File: config.mk
export PLATFORM = asap7
export DESIGN_NAME = sram_byte_responder
export DESIGN_NICKNAME = d
export VERILOG_FILES = /design/src/rtl/sram_byte_responder.sv
export SDC_FILE = /design/constraint.sdc
export NUM_CORES = 1
export LEC_CHECK = 0
export BUFFER_PORTS_ARGS = -buffer_cell BUFx3_ASAP7_75t_R
export CAP_MARGIN = 20
export CORE_MARGIN = 2.5
export CORE_UTILIZATION = 32
export CORNER = BC
export DETAILED_ROUTE_END_ITERATION = 7
export PLACE_DENSITY = 0.55
export SLEW_MARGIN = 20
export SYNTH_ARGS = -nofsm -noshare
export SYNTH_HDL_FRONTEND = slang
export SYNTH_SLANG_ARGS = --single-unit
File: constraint.sdc
# times in ps, capacitances in fF
create_clock -name clk -period 440 [get_ports clk]
set_input_delay 44 -clock clk [delete_from_list [all_inputs] [get_ports clk]]
set_output_delay 44 -clock clk [all_outputs]
set_load 0.5 [all_outputs]
File: src/rtl/sram_byte_responder.sv
// sram_byte_responder: accepts byte/half/word load/store requests from the core,
// checks size, alignment and range, and runs each access as byte cycles on an
// 8-bit asynchronous SRAM. Completion is a one-cycle ready pulse plus a fault code.
module sram_byte_responder #(
   parameter int ADDR_BITS = 16
) (
   input  logic                 clk,
   input  logic                 reset,
   input  logic                 enable_n,
   input  logic                 is_write,
   input  logic                 is_unsigned,
   input  logic [1:0]           op_size,
   input  logic [31:0]          addr,
   input  logic [31:0]          in,
   output logic [31:0]          out,
   output logic [2:0]           fault_num,
   output logic                 ready,
   output logic [ADDR_BITS-1:0] sram_addr,
   input  logic [7:0]           sram_data_in,
   output logic [7:0]           sram_data_out,
   output logic                 sram_data_oe,
   output logic                 sram_ce_n,
   output logic                 sram_oe_n,
   output logic                 sram_we_n
);

   localparam logic [1:0] SIZE_BYTE = 2'b00;
   localparam logic [1:0] SIZE_HALF = 2'b01;
   localparam logic [1:0] SIZE_WORD = 2'b10;
   localparam logic [1:0] SIZE_BAD  = 2'b11;

   localparam logic [2:0] F_NONE   = 3'd0;
   localparam logic [2:0] F_LD_MIS = 3'd1;
   localparam logic [2:0] F_LD_ACC = 3'd2;
   localparam logic [2:0] F_ST_MIS = 3'd3;
   localparam logic [2:0] F_ST_ACC = 3'd4;
   localparam logic [2:0] F_SIZE   = 3'd5;

   typedef enum logic [1:0] {IDLE, XFER, DONE, HOLD} state_t;

   state_t               state_reg;
   logic                 is_write_reg;
   logic                 is_unsigned_reg;
   logic [1:0]           size_reg;
   logic [ADDR_BITS-1:0] base_reg;
   logic [31:0]          wdata_reg;
   logic [1:0]           idx_reg;

   logic [7:0]           wdata_byte [4];
   logic [1:0]           idx_next;
   logic [1:0]           idx_last;
   logic [2:0]           req_fault;
   logic                 misaligned;
   logic                 out_of_range;
   logic                 ext_bit;

   // Little-endian lanes of the latched store data, lane k goes out on byte cycle k.
   genvar gi;
   generate
      for (gi = 0; gi < 4; gi++) begin : g_lane
         assign wdata_byte[gi] = wdata_reg[8*gi +: 8];
      end
   endgenerate

   assign idx_next = idx_reg + 2'd1;
   assign idx_last = (size_reg == SIZE_WORD) ? 2'd3 :
                     (size_reg == SIZE_HALF) ? 2'd1 : 2'd0;
   // The byte being captured on the final cycle carries the sign of the result.
   assign ext_bit  = ~is_unsigned_reg & sram_data_in[7];

   // Classify the incoming request: invalid size beats misalignment beats range.
   always_comb begin
      misaligned   = ((op_size == SIZE_HALF) && addr[0]) ||
                     ((op_size == SIZE_WORD) && (addr[1:0] != 2'b00));
      out_of_range = (addr >> ADDR_BITS) != 32'd0;
      if (op_size == SIZE_BAD)
         req_fault = F_SIZE;
      else if (misaligned)
         req_fault = is_write ? F_ST_MIS : F_LD_MIS;
      else if (out_of_range)
         req_fault = is_write ? F_ST_ACC : F_LD_ACC;
      else
         req_fault = F_NONE;
   end

   // Request FSM with all outputs registered so SRAM pins only move on clk edges.
   always_ff @(posedge clk) begin
      if (reset) begin
         state_reg       <= IDLE;
         out             <= 32'd0;
         fault_num       <= F_NONE;
         ready           <= 1'b0;
         sram_addr       <= '0;
         sram_data_out   <= 8'd0;
         sram_data_oe    <= 1'b0;
         sram_ce_n       <= 1'b1;
         sram_oe_n       <= 1'b1;
         sram_we_n       <= 1'b1;
         is_write_reg    <= 1'b0;
         is_unsigned_reg <= 1'b0;
         size_reg        <= SIZE_BYTE;
         base_reg        <= '0;
         wdata_reg       <= 32'd0;
         idx_reg         <= 2'd0;
      end else begin
         ready <= 1'b0;
         case (state_reg)
            IDLE: begin
               if (!enable_n) begin
                  is_write_reg    <= is_write;
                  is_unsigned_reg <= is_unsigned;
                  size_reg        <= op_size;
                  base_reg        <= addr[ADDR_BITS-1:0];
                  wdata_reg       <= in;
                  idx_reg         <= 2'd0;
                  fault_num       <= req_fault;
                  if (req_fault != F_NONE) begin
                     // Faults never touch the SRAM and leave out untouched.
                     state_reg <= DONE;
                     ready     <= 1'b1;
                  end else begin
                     state_reg <= XFER;
                     sram_addr <= addr[ADDR_BITS-1:0];
                     sram_ce_n <= 1'b0;
                     if (is_write) begin
                        sram_we_n     <= 1'b0;
                        sram_data_oe  <= 1'b1;
                        sram_data_out <= in[7:0];
                     end else begin
                        sram_oe_n <= 1'b0;
                     end
                  end
               end
            end
            XFER: begin
               if (!is_write_reg)
                  out[8*idx_reg +: 8] <= sram_data_in;
               if (idx_reg == idx_last) begin
                  state_reg    <= DONE;
                  ready        <= 1'b1;
                  sram_ce_n    <= 1'b1;
                  sram_oe_n    <= 1'b1;
                  sram_we_n    <= 1'b1;
                  sram_data_oe <= 1'b0;
                  if (!is_write_reg) begin
                     if (size_reg == SIZE_BYTE)
                        out[31:8] <= {24{ext_bit}};
                     else if (size_reg == SIZE_HALF)
                        out[31:16] <= {16{ext_bit}};
                  end
               end else begin
                  idx_reg   <= idx_next;
                  sram_addr <= base_reg + {{(ADDR_BITS-2){1'b0}}, idx_next};
                  if (is_write_reg)
                     sram_data_out <= wdata_byte[idx_next];
               end
            end
            DONE: begin
               state_reg <= HOLD;
            end
            HOLD: begin
               // A request still held low from the last access must not restart.
               if (enable_n)
                  state_reg <= IDLE;
            end
            default: begin
               state_reg <= IDLE;
            end
         endcase
      end
   end

endmodule
# --- Word-level counts from Yosys, hierarchy flattened ---
# Index checks and enable logic that the tools add are counted.
op_classes:
  n_reduce_logical: 18
  addsub: 3
  order_cmp: 1
  n_eq_ne: 17
  n_shift: 2
  mux: 56
  n_bitwise: 5
op_table:
  columns: ["cell", "count"]
  rows:
  - ["2-to-1 mux 16 bit", 5]
  - ["2-to-1 mux 8 bit", 8]
  - ["2-to-1 mux 24 bit", 2]
  - ["negator 5 -> 34 bit", 1]
  - ["variable shift 8 x 34 -> 32 bit, first input constant", 1]
  - ["indexed part select 8 x 34 -> 32 bit", 1]
  - ["bitwise mux 32 bit", 1]
  - ["2-to-1 mux 32 bit", 1]
  - ["one-hot mux 16 bit (2 select lines)", 1]
  - ["nonzero test 32 bit", 1]
  - ["2-to-1 mux 1 bit", 17]
  - ["adder 16 x 2 -> 16 bit", 1]
  - ["binary-select mux 8 bit (select 2 bit)", 1]
  - ["2-to-1 mux 2 bit", 8]
  - ["!= test 2 bit, second input constant", 8]
  - ["one-hot mux 8 bit (2 select lines)", 1]
  - ["2-to-1 mux 3 bit", 4]
  - ["equality test 2 bit, second input constant", 5]
  - ["one-hot mux 1 bit (2 select lines)", 5]
  - ["AND reduction 5 bit", 2]
  - ["one-hot mux 2 bit (4 select lines)", 1]
  - ["AND reduction 4 bit", 2]
  - ["equality test 2 x 1 -> 1 bit, second input constant", 3]
  - ["AND reduction 3 bit", 2]
  - ["other kinds (14)", 20]
word_totals:
  reg_bits: 120
  out_inout_bits: 64
  wordCells: 119
  inputBits: 79

# --- Depth between registers and ports, before layout ---
# Gate-level depths: netlist of run 1.
logic_depth:
  word_depth: 9
  ltp_mapped: 12
  ltp_nobuf: 10

# --- Least setup slack after synthesis of run 1 ---
# OpenSTA, ideal clock, no wires.
synth_path:
  path_type: "register -> register"
  startpoint: "reg idx_reg[0]"
  endpoint: "reg sram_addr[7]"
  t_required_ps: 429.9
  arrival_time_ps: 308.1
  setup_slack_ps: 121.8
  path_stages_with_launch: 13
  cell_sequence: "DFFHQNx1 -> BUFx3 -> INVx1 -> BUFx2 -> NAND2x1 -> AND2x2 -> FAx1 -> INVx1 -> OR5x1 -> OR3x1 -> AND3x1 -> OR3x1 -> OA211x2"
synth_via:
  elab_chain_len: 4
  word_cells_on_any_way: 7
synth_rtl:
  columns: ["element", "line", "source"]
  rows:
  - ["start, declared", "47", "logic [1:0] idx_reg;"]
  - ["start signal, assigned", "152", "idx_reg <= idx_next;"]
  - ["adder 2 x 1 -> 2 bit", "65", "assign idx_next = idx_reg + 2'd1;"]
  - ["adder 16 x 2 -> 16 bit", "153", "sram_addr <= base_reg + {{(ADDR_BITS-2){1'b0}}, idx_next};"]
  - ["2-to-1 mux 16 bit", "138", "if (idx_reg == idx_last) begin"]
  - ["one-hot mux 16 bit (2 select lines)", "107", "case (state_reg)"]
  - ["end signal, assigned", "123", "sram_addr <= addr[ADDR_BITS-1:0];"]
  - ["end signal, assigned", "153", null]
  - ["end, declared", "18", "output logic [ADDR_BITS-1:0] sram_addr,"]
# Several ways; a longest one is shown, not always the timed one. The select of a mux whose other input is x is not followed.
# A chain may end at the register's enable or synchronous reset.

# --- Worst setup path after layout of run 1 ---
layout_path:
  startpoint: "reg idx_reg[1]"
  endpoint: "reg sram_addr[13]"
# Same word-level chain as after synthesis.

==> metrics.md, run 1 <==
| Metric | Value |
|---|---|
| Combinational group share of total power | `21.3%` |
| Hold Path End | `base_reg[15]` |
| Cell row count | `60` |
| Nets | `919` |
| Crit path capture type | `flop` |
| Top cell type's share of synthesized area | `39.9%` |
| Synth top area cells | `DFFHQNx1, OA211x2, NAND2x1` |
| Post-DP HPWL | `1770 um` |
| Cells after Synth | `679` |
| Worst path arrival time | `374 ps` |
| H-Tree Depth | `4` |
| Lkg Pwr | `71.9 nW` |
| Gr usage total | `6.09%` |
| Hold Path Class | `in2reg` |
| Net Sw Power | `0.361 mW` |
| P&R area growth vs syn | `25.5%` |
| Synth Flop Type | `DFFHQNx1` |
| Clk buf depth | `2` |
| DR pass1 iterations | `4` |
| Int Pwr | `1.06 mW` |
| Hold Fails Final Rpt | `0` |
| Power Total | `1.42 mW` |
| R2R setup slack | `113 ps` |
| Die height | `21.6 um` |
| Global-route wire length before repair | `3520 um` |
| Postcts setup bufs | `0` |
| Setup violations, final | `0` |
| Crit path launch type | `flop` |
| Routed WL per cell | `2.45 um` |
| Post-Syn Area | `87.8 sq um` |
| Synthesized Nets | `759` |
| Yosys warns | `1` |
| Clk root buf | `BUFx4` |
| Worst-Margin Slew | `183 ps` |
| Initial core utilization | `32.9%` |
| Die width | `21.6 um` |
| Die ar. | `465 sq um` |
| Biggest area consumer among synthesized cells | `DFFHQNx1` |
| Post-synthesis sequential area ratio | `39.9%` |
| Dpl ws | `115 ps` |
| Reg power frac | `36.2%` |
| Sw Share | `25.4%` |
| Worst skew pair latency | `64 ps` |
| Final Util | `41.3%` |
| Crit path max fanout | `18` |
| Worst setup margin | `113 ps` |
| Fin crit share | `74.3%` |
| Max-Cap Viols | `0` |
| Via count | `6732` |
| Reg-to-reg endpoint | `sram_addr[13]` |
| F_max | `3060 MHz` |
| Fin Hold WS | `4.85 ps` |
| Slew Viols, Final | `0` |
| Status | `finished clean` |
| Clock input transition at the sequential cells of the worst setup and hold paths | `11 ps` |
| DRC | `0` |
| Initial DRC Count | `143` |
| Overflow after GRT | `0` |
| Setup Total Neg Slack | `0 ps` |
| CTS resizes | `0` |
| Core Region | `267 sq um` |
| Vias in the first global route | `6096` |
| Port bufs | `142` |
| Ant diodes | `0` |
| Sink Count | `120` |
| Pwr dens | `12900 nW/um^2` |
| Syn Area/Cell | `0.129 sq um` |
| Total CTS buffers | `17` |
| Critical path type | `reg2reg` |
| Final antenna-violating net count | `0` |
| Relative slew slack | `42.9%` |
| Shortest period the worst path allows | `327 ps` |
| Clock skew | `4.40 ps` |
| Vias per cell | `6.94` |
| Hold Startpoint | `addr[15]` |
| Share of cells above drive strength 1 | `45.4%` |
| Reg-to-Reg Start | `idx_reg[1]` |
| GP Congestion | `0.531` |
| Fraction of registers with async set/reset | `0%` |
| Largest net degree at the start of global routing | `58` |
| Hold depth | `2` |
| # IOs | `143` |
| RSZ-0062 raised after global routing | `no` |
| Max IR drop VDD | `3360 uV` |
| Synthesized flop and latch total | `120` |
| Yosys cell types | `36` |
| FF-to-FF path depth | `10` |
| Routed WL | `2380 um` |
| TritonCTS clock tree | `done` |
| Clk pwr share | `42.5%` |
| CP required | `487 ps` |
==> through the flow <==
step | std cells | cell area (sq um)
6_report | 970 | 110
5_1_grt | 970 | 110
4_1_cts | 953 | 109
3_5_place_dp | 896 | 100
3_3_place_gp | 896 | 100
2_1_floorplan | 679 | 87.8
==> power by group through the flow <==
stage | clock (mW) | sequential [mW] | combinational [mW]
2_1_floorplan | 0 | 0.517 | 0.228
3_5_place_dp | 0 | 0.527 | 0.296
4_1_cts | 0.610 | 0.515 | 0.303
5_1_grt | 0.624 | 0.517 | 0.320
6_report | 0.604 | 0.515 | 0.303
3_3_place_gp | 0 | 0.527 | 0.296
==> worst max-delay path by stage <==
stage / start / end / cells past startpoint
2_1_floorplan: idx_reg[0] / sram_addr[7] / 12
3_5_place_dp: idx_reg[1] / sram_addr[7] / 10
3_3_place_gp: idx_reg[1] / sram_addr[7] / 10
6_report: idx_reg[1] / sram_addr[13] / 10
4_1_cts: idx_reg[1] / sram_addr[13] / 10
5_1_grt: idx_reg[1] / sram_addr[13] / 10
==> worst max-delay path, cell delays in order (launching register included) <==
cell and delay, ps:
DFFHQNx1 78, INVx3 23, NAND2x1 14, AND2x2 23, FAx1 25, INVx1 22
OR4x1 37, OR4x1 33, XNOR2x2 20, OA211x2 22, AOI211x1 11
==> synth_stat cells (2+ instances only) <==
library cell and n:
BUFx6f 3, OR2x2 8, AOI211x1 9, OR3x1 18
XOR2x2 4, NOR2x1 18, OAI22x1 2, NAND2x1 97
OA222x2 7, AOI21x1 13, XNOR2x2 7, DFFHQNx1 120
INVx1 75, AO221x1 5, OA211x2 94, AO32x1 7
BUFx3 6, OR5x1 2, AND5x1 2, OA21x2 12
OAI21x1 16, AO21x1 50, BUFx2 40, AND3x1 17
OR4x1 9, AND2x2 28
==> repair_timing <==
action | 4_1_cts | 5_1_grt
endpoints found under the hold margin | 27 | 17
setup endpoints to repair | 0 | 0
hold buffers | 27 | 17
==> cells in the final DEF, fill, tap and decap left out, drive strengths merged, types with 4 or more instances in the layout <==
| master | n |
|---|---|
| AOI21 | 13 |
| NAND2 | 97 |
| AO221 | 5 |
| AO32 | 7 |
| XOR2 | 4 |
| OR4 | 9 |
| AND3 | 17 |
| OA211 | 94 |
| OA222 | 7 |
| OR2 | 8 |
| AOI211 | 9 |
| OA21 | 12 |
| NOR2 | 18 |
| BUF | 216 |
| OAI21 | 16 |
| DFFHQN | 120 |
| INV | 81 |
| AO21 | 50 |
| OR3 | 18 |
| XNOR2 | 8 |
| AND2 | 29 |
==> cell families after synthesis <==
logic type	after synthesis	share of synthesized area, %
AOI/OAI and AO/OA	218	28.7
xor gates and xnor gates	12	2.21
adders and majority gates	1	0.233
buffers and inverters	126	8.37
DFF	120	39.9
and+or+nand+nor	202	20.6
==> metal layers <==
metal	vias to the layer above	wire (um)	GRT usage [%]
M1	2675	-	-
M2	3629	980	13.6
M3	334	1060	11.1
M4	94	221	2.86
M5	0	123	2.28
M6	0	0	0
M7	-	0	0
==> layout make-up <==
class	count	area [sq um]
inverters	76	3.37
multi-input cells	433	45.5
well taps	120	3.50
flip-flops and latches	120	35.0
clock inverters	5	0.394
repair buffers	191	16.2
clock buffers	25	6.25
fillers	1343	157
Note: power is estimated with default switching activity, not from simulation.
==> run 2, diff against run 1 <==
ABC_AREA = 1   (was unset)
PLACE_DENSITY = 0.54   (was 0.55)
clock period = 330 ps   (was 440 ps; I/O delays follow)
==> run 2 against run 1 <==
Worst hold slack lost 1.4 ps; largest power group unchanged; clock power grew 20%; core utilization grew 0.17 points.
==> metrics.md, run 2 <==
| Metric | Value |
|---|---|
| Clock input transition at the sequential cells of the worst setup and hold paths | `12 ps (about the same)` |
| Critical path type | `reg2reg` |
| Routed WL per cell | `2.17 um (-12%)` |
| DR pass1 iterations | `3 (-1)` |
| Yosys warns | `1 (unchanged)` |
| Count leader, synth | `INVx1` |
| Gr usage total | `6.11% (+0.022 points)` |
| Crit path launch type | `flop` |
| Setup Total Neg Slack | `0 ps (unchanged)` |
| Crit path capture type | `flop` |
| GP Congestion | `0.544 (+2.5%)` |
| Core Region | `301 sq um (+13%)` |
| Most frequent cells in the layout | `BUFx3, INVx1, DFFHQNx1, BUFx2, OA21x2` |
| Synth Flop Type | `DFFHQNx1` |
| Worst skew pair latency | `62 ps (about the same)` |
| Pwr dens | `15700 nW/um^2 (+22%)` |
| Die ar. | `506 sq um (+8.8%)` |
| Initial DRC Count | `153 (+7.0%)` |
| Initial core utilization | `32.5% (-0.41 points)` |
| Most frequent cells after synthesis | `INVx1, DFFHQNx1, OA21x2` |
| Relative slew slack | `54.6% (+12 points)` |
| P&R area growth vs syn | `27.6%` |
| Die height | `22.5 um (+4.3%)` |
| CP required | `383 ps (-104 ps)` |
| Post-synthesis sequential area ratio | `35.7% (-4.1 points)` |
| TritonCTS clock tree | `done` |
| DRC | `0 (unchanged)` |
| Clock skew | `3.45 ps (-0.947 ps)` |
| Synth top area cells | `DFFHQNx1, OA21x2, NAND2x1` |
| Share of cells above drive strength 1 | `43.2% (-2.2 points)` |
| Non-filler cells, final | `1175 (+21%)` |
| Clk buf depth | `2 (unchanged)` |
| Synthesized flop and latch total | `120 (unchanged)` |
| Vias in the first global route | `6909 (+13%)` |
| Status | `finished clean` |
| Die width | `22.5 um (+4.3%)` |
| Via count | `7442 (+11%)` |
| Cells after Synth | `805 (+19%)` |
| H-Tree Depth | `4 (unchanged)` |
| Sink Count | `120 (unchanged)` |
| Global-route wire length before repair | `3890 um (+11%)` |
| Largest net degree at the start of global routing | `54 (-6.9%)` |
| # IOs | `143 (unchanged)` |
| Final antenna-violating net count | `0 (unchanged)` |
| Fin crit share | `88.7% (+14 points)` |
| Worst-Margin Slew | `145 ps (-37.4 ps)` |
| Top cell type's share of synthesized area | `35.7% (-4.1 points)` |
| Biggest area consumer among synthesized cells | `DFFHQNx1` |
| F_max | `3410 MHz (+12%)` |
| Syn Area/Cell | `0.122 sq um (-5.9%)` |
| Total CTS buffers | `17 (unchanged)` |
| Postcts setup bufs | `0 (unchanged)` |
| R2R setup slack | `37 ps (-76 ps)` |
| Lkg Pwr | `80.2 nW (+12%)` |
| Post-Syn Area | `97.9 sq um (+12%)` |
| Layout fillers | `1572 (+17%)` |
| Yosys cell types | `37 (+2.8%)` |
| Routed WL | `2550 um (+7.1%)` |
| Max-Cap Viols | `0 (unchanged)` |
| Slew Viols, Final | `0 (unchanged)` |
| RSZ-0062 raised after global routing | `no` |
| Post-DP HPWL | `1950 um (+11%)` |
| Placed cell count | `1044 (+17%)` |
| Cell row count | `64 (+6.7%)` |
| Commonest non-fill, non-tap cell in the layout | `BUFx3` |
| Worst path arrival time | `346 ps (-28 ps)` |
| Clk root buf | `BUFx4` |
| Nets | `1114 (+21%)` |
| Setup violations, final | `0 (unchanged)` |
| CTS resizes | `0 (unchanged)` |
| Hold Path Class | `in2reg` |
| Overflow after GRT | `0 (unchanged)` |
| Area of the multi-input gates | `53.2 sq um (+17%)` |
| Vias per cell | `6.33 (-8.7%)` |
| Synthesized Nets | `885 (+17%)` |
| Max IR drop VDD | `4490 uV (+34%)` |
| Ant diodes | `0 (unchanged)` |
| Register area | `35.0 sq um (unchanged)` |
| Fraction of registers with async set/reset | `0% (unchanged)` |
| Shortest period the worst path allows | `293 ps (-34.0 ps)` |
| Hold Fails Final Rpt | `0 (unchanged)` |
| Port bufs | `142 (unchanged)` |
| Crit path max fanout | `8 (-10)` |
## run 2: cell types whose count changed after synthesis, sizes merged, moves of 30 or more
| cell | previous run | this run |
|---|---|---|
| INV | 76 | 133 |
| OAI21 | 16 | 46 |
| OA21 | 12 | 93 |
| OA211 | 94 | 28 |
| AOI21 | 13 | 65 |
| NOR2 | 18 | 59 |
## run 2: layer usage
| metal | track usage [%] | routed length, um |
|---|---|---|
| M7 | 0 | 0 |
| M4 | 2.12 | 185 |
| M2 | 13.0 | 1020 |
| M6 | 0 | 0 |
| M5 | 2.32 | 135 |
| M3 | 12.2 | 1210 |
## run 2: final cells by class
| class | instances | share of cell area [%] |
|---|---|---|
| clock buffers | 26 | 4.33 |
| clock inverters | 6 | 0.420 |
| inverters | 133 | 4.76 |
| multi-input cells | 507 | 42.6 |
| flip-flops and latches | 120 | 28.0 |
| well taps | 128 | 2.99 |
| repair buffers | 255 | 16.9 |
## run 2: final timing paths
| kind | startpoint | endpoint | cells past startpoint |
|---|---|---|---|
| max | idx_reg[0] | sram_addr[8] | 10 |
| min | reset | sram_addr[15] | 2 |
| max reg2reg | idx_reg[0] | sram_addr[8] | 10 |
| min reg2reg | sram_addr[4] | sram_addr[4] | 1 |
## run 2: worst max-delay path: stages (launching register included)
cell	delay (ps)
DFFHQNx1	60
AND2x2	33
NOR2x1	13
INVx1	12
FAx1	33
AND3x1	41
NAND2x1	27
XOR2x2	30
AO21x1	14
NOR2x1	8
NOR2x1	9
## run 2: where the power goes
group	total, mW	internal [mW]	switching (mW)
Combinational	0.548	0.261	0.288
Clock	0.722	0.467	0.254
Sequential	0.694	0.649	0.0449
Total	1.96	1.38	0.587
## run 2: cell families (layout without fill, tap and decap cells)
kind of cell	count (synthesis)	after routing	share of synthesized area (%)
and+or+nand+nor	213	213	20.5
AOI/OAI and AO/OA	285	285	32.3
DFF	120	120	35.7
xor gates and xnor gates	8	8	1.35
adders and majority gates	1	1	0.208
buffers and inverters	178	420	9.92
## run 2: per-stage QoR
stage	power, mW	setup WS [ps]	hold slack, ps	util, %	instance area (sq um)
2_1_floorplan	1.12	24.8	35.1	-	97.9
3_3_place_gp	1.24	37.8	36.5	37.0	112
3_5_place_dp	1.24	35.7	36.6	37.1	112
4_1_cts	1.98	40.1	0.213	41.5	125
5_1_grt	2.02	27.3	0.409	41.5	125
6_report	1.96	37.1	3.40	41.5	125
## run 2: repair_timing
| action | in CTS | in global routing |
|---|---|---|
| setup endpoints to repair | 0 | 0 |
| endpoints found under the hold margin | 74 | 0 |
| hold buffers | 99 | 0 |
==> run 3, diff against run 2 <==
HOLD_SLACK_MARGIN = 5.0   (was unset)
==> run 3 against run 2 <==
Cell area is 1.3% higher; critical endpoint unchanged; via count rose by 1.5%; total power is 0.35% higher; worst setup slack better by 0.44 ps.
==> metrics.md, run 3 (synthesis results as in run 2) <==
| Metric | Value |
|---|---|
| Shortest period the worst path allows | `292 ps (-0.444 ps)` |
| Post-DP HPWL | `1950 um (unchanged)` |
| Vias in the first global route | `7044 (+2.0%)` |
| Hold Startpoint | `in[25]` |
| CP endpoint | `sram_addr[8]` |
| Die ar. | `506 sq um (unchanged)` |
| R2R setup slack | `38 ps (about the same)` |
| Commonest non-fill, non-tap cell in the layout | `BUFx3` |
| Combinational group share of total power | `28.2% (+0.3 points)` |
| DR pass1 iterations | `3 (unchanged)` |
| Global-route wire length before repair | `3930 um (+1.1%)` |
| RSZ-0062 raised after global routing | `no` |
| Routed WL | `2570 um (+0.63%)` |
| Cell row count | `64 (unchanged)` |
| Lkg Pwr | `81.2 nW (+1.3%)` |
| Non-filler cells, final | `1198 (+2.0%)` |
| Critical path type | `reg2reg` |
| Max-Cap Viols | `0 (unchanged)` |
| GP Congestion | `0.544 (unchanged)` |
| Reg-to-Reg Start | `idx_reg[0]` |
| Die height | `22.5 um (unchanged)` |
| Hold Fails Final Rpt | `0 (unchanged)` |
| Clock skew | `3.49 ps (+0.0408 ps)` |
| Most frequent cells in the layout | `BUFx3, INVx1, BUFx2, DFFHQNx1, OA21x2` |
| Crit path max fanout | `8 (unchanged)` |
| Setup Total Neg Slack | `0 ps (unchanged)` |
| Ant diodes | `0 (unchanged)` |
| Crit path capture type | `flop` |
| Worst-Margin Slew | `143 ps (-2.51 ps)` |
| Cell area after layout | `127 sq um (+1.3%)` |
| Clk buf depth | `2 (unchanged)` |
| Slew Viols, Final | `0 (unchanged)` |
| CTS resizes | `0 (unchanged)` |
| DRC | `0 (unchanged)` |
| TritonCTS clock tree | `done` |
| Vias per cell | `6.30 (-0.48%)` |
| Initial core utilization | `32.5% (unchanged)` |
| Clk root buf | `BUFx4` |
| Clk pwr share | `36.6% (about the same)` |
| Placed cell count | `1044 (unchanged)` |
| Worst skew pair latency | `62 ps (about the same)` |
| H-Tree Depth | `4 (unchanged)` |
| P&R area growth vs syn | `29.3%` |
| Reg power frac | `35.2% (about the same)` |
| Initial DRC Count | `126 (-18%)` |
| Fin crit share | `88.6% (-0.13 points)` |
| CP required | `383 ps (about the same)` |
| Overflow after GRT | `0 (unchanged)` |
| Share of cells above drive strength 1 | `44.4% (+1.2 points)` |
| F_max | `3420 MHz (+0.15%)` |
| Port bufs | `142 (unchanged)` |
| Crit path launch type | `flop` |
| Int Pwr | `1.38 mW (+0.36%)` |
| Routed WL per cell | `2.14 um (-1.3%)` |
| Sink Count | `120 (unchanged)` |
| Nets | `1137 (+2.1%)` |
| Max IR drop VDD | `4480 uV (-0.17%)` |
| Worst path arrival time | `345 ps (about the same)` |
| Net Sw Power | `0.589 mW (+0.33%)` |
| Pwr dens | `15600 nW/um^2 (-0.98%)` |
| Status | `finished clean` |
| Total CTS buffers | `17 (unchanged)` |
| Hold Path Class | `in2reg` |
| Relative slew slack | `55.4% (+0.79 points)` |
| Die width | `22.5 um (unchanged)` |
| FF-to-FF path depth | `10 (unchanged)` |
| Largest net degree at the start of global routing | `54 (unchanged)` |
| Final antenna-violating net count | `0 (unchanged)` |
| Sw Share | `29.9% (about the same)` |
| # IOs | `143 (unchanged)` |
| Gr usage total | `6.16% (+0.053 points)` |
| Clock input transition at the sequential cells of the worst setup and hold paths | `13 ps (about the same)` |
| Placed cell area | `112 sq um (unchanged)` |
| Worst Setup SP | `idx_reg[0]` |
| Core Region | `301 sq um (unchanged)` |
| Reg-to-reg endpoint | `sram_addr[8]` |
| Via count | `7551 (+1.5%)` |
| Setup violations, final | `0 (unchanged)` |
run 3: routing by layer:
layer  part of all wire (%)  global-route usage (%)  routed length, um  vias to the layer above
M5                      5.1                    2.24                130                        2
M1                        -                       -                  -                     3127
M6                        0                       0                  0                        0
M7                        0                       0                  0                        -
M4                      7.4                    2.20                191                       97
M2                       40                    13.1               1020                     3999
M3                       48                    12.4               1230                      326
run 3: metrics by stage:
stage	total power [mW]	util, %	hold slack [ps]	worst slack, ps
floorplan	1.12	-	35.1	24.8
global route	2.03	42.0	5.42	27.3
global placement	1.24	37.0	36.5	37.8
finish	1.97	42.0	7.74	37.6
detailed placement	1.24	37.1	36.6	35.7
CTS	1.98	42.0	5.43	40.1
run 3: worst max-delay path, stage by stage, from the launching register on:
cell,delay [ps]
DFFHQNx1,60
AND2x2,33
NOR2x1,13
INVx1,12
FAx1,33
AND3x1,41
NAND2x1,27
XOR2x2,30
AO21x1,14
NOR2x1,8
NOR2x1,9
run 3: layout make-up:
| type | count | area [sq um] |
|---|---|---|
| fill | 1595 | 175 |
| multi-input combinational | 507 | 53.2 |
| sequential | 120 | 35.0 |
| timing repair buffer | 278 | 22.8 |
| inverter | 133 | 5.95 |
| clock buffer | 26 | 5.41 |
| tap | 128 | 3.73 |
| clock inverter | 6 | 0.525 |
run 3: how the worst min path moves through the flow:
stage	to	slack [ps]	cells past startpoint
3_3_place_gp	sram_addr[4]	36	1
3_5_place_dp	sram_addr[4]	37	1
2_1_floorplan	sram_addr[4]	35	1
6_report	wdata_reg[25]	8	4
5_1_grt	wdata_reg[27]	5	4
4_1_cts	wdata_reg[25]	5	4
run 3: power by group through the flow:
stage                     combinational [mW]  sequential (mW)  clock [mW]
after floorplan                        0.418            0.701           0
after global placement                 0.525            0.711           0
after detailed placement               0.527            0.711           0
after CTS                              0.561            0.694       0.729
after global routing                   0.585            0.697       0.746
final                                  0.555            0.694       0.722
run 3: what timing repair did:
item,in CTS,in global routing
setup buffers,0,0
endpoints found under the hold margin,87,0
hold buffers,122,0
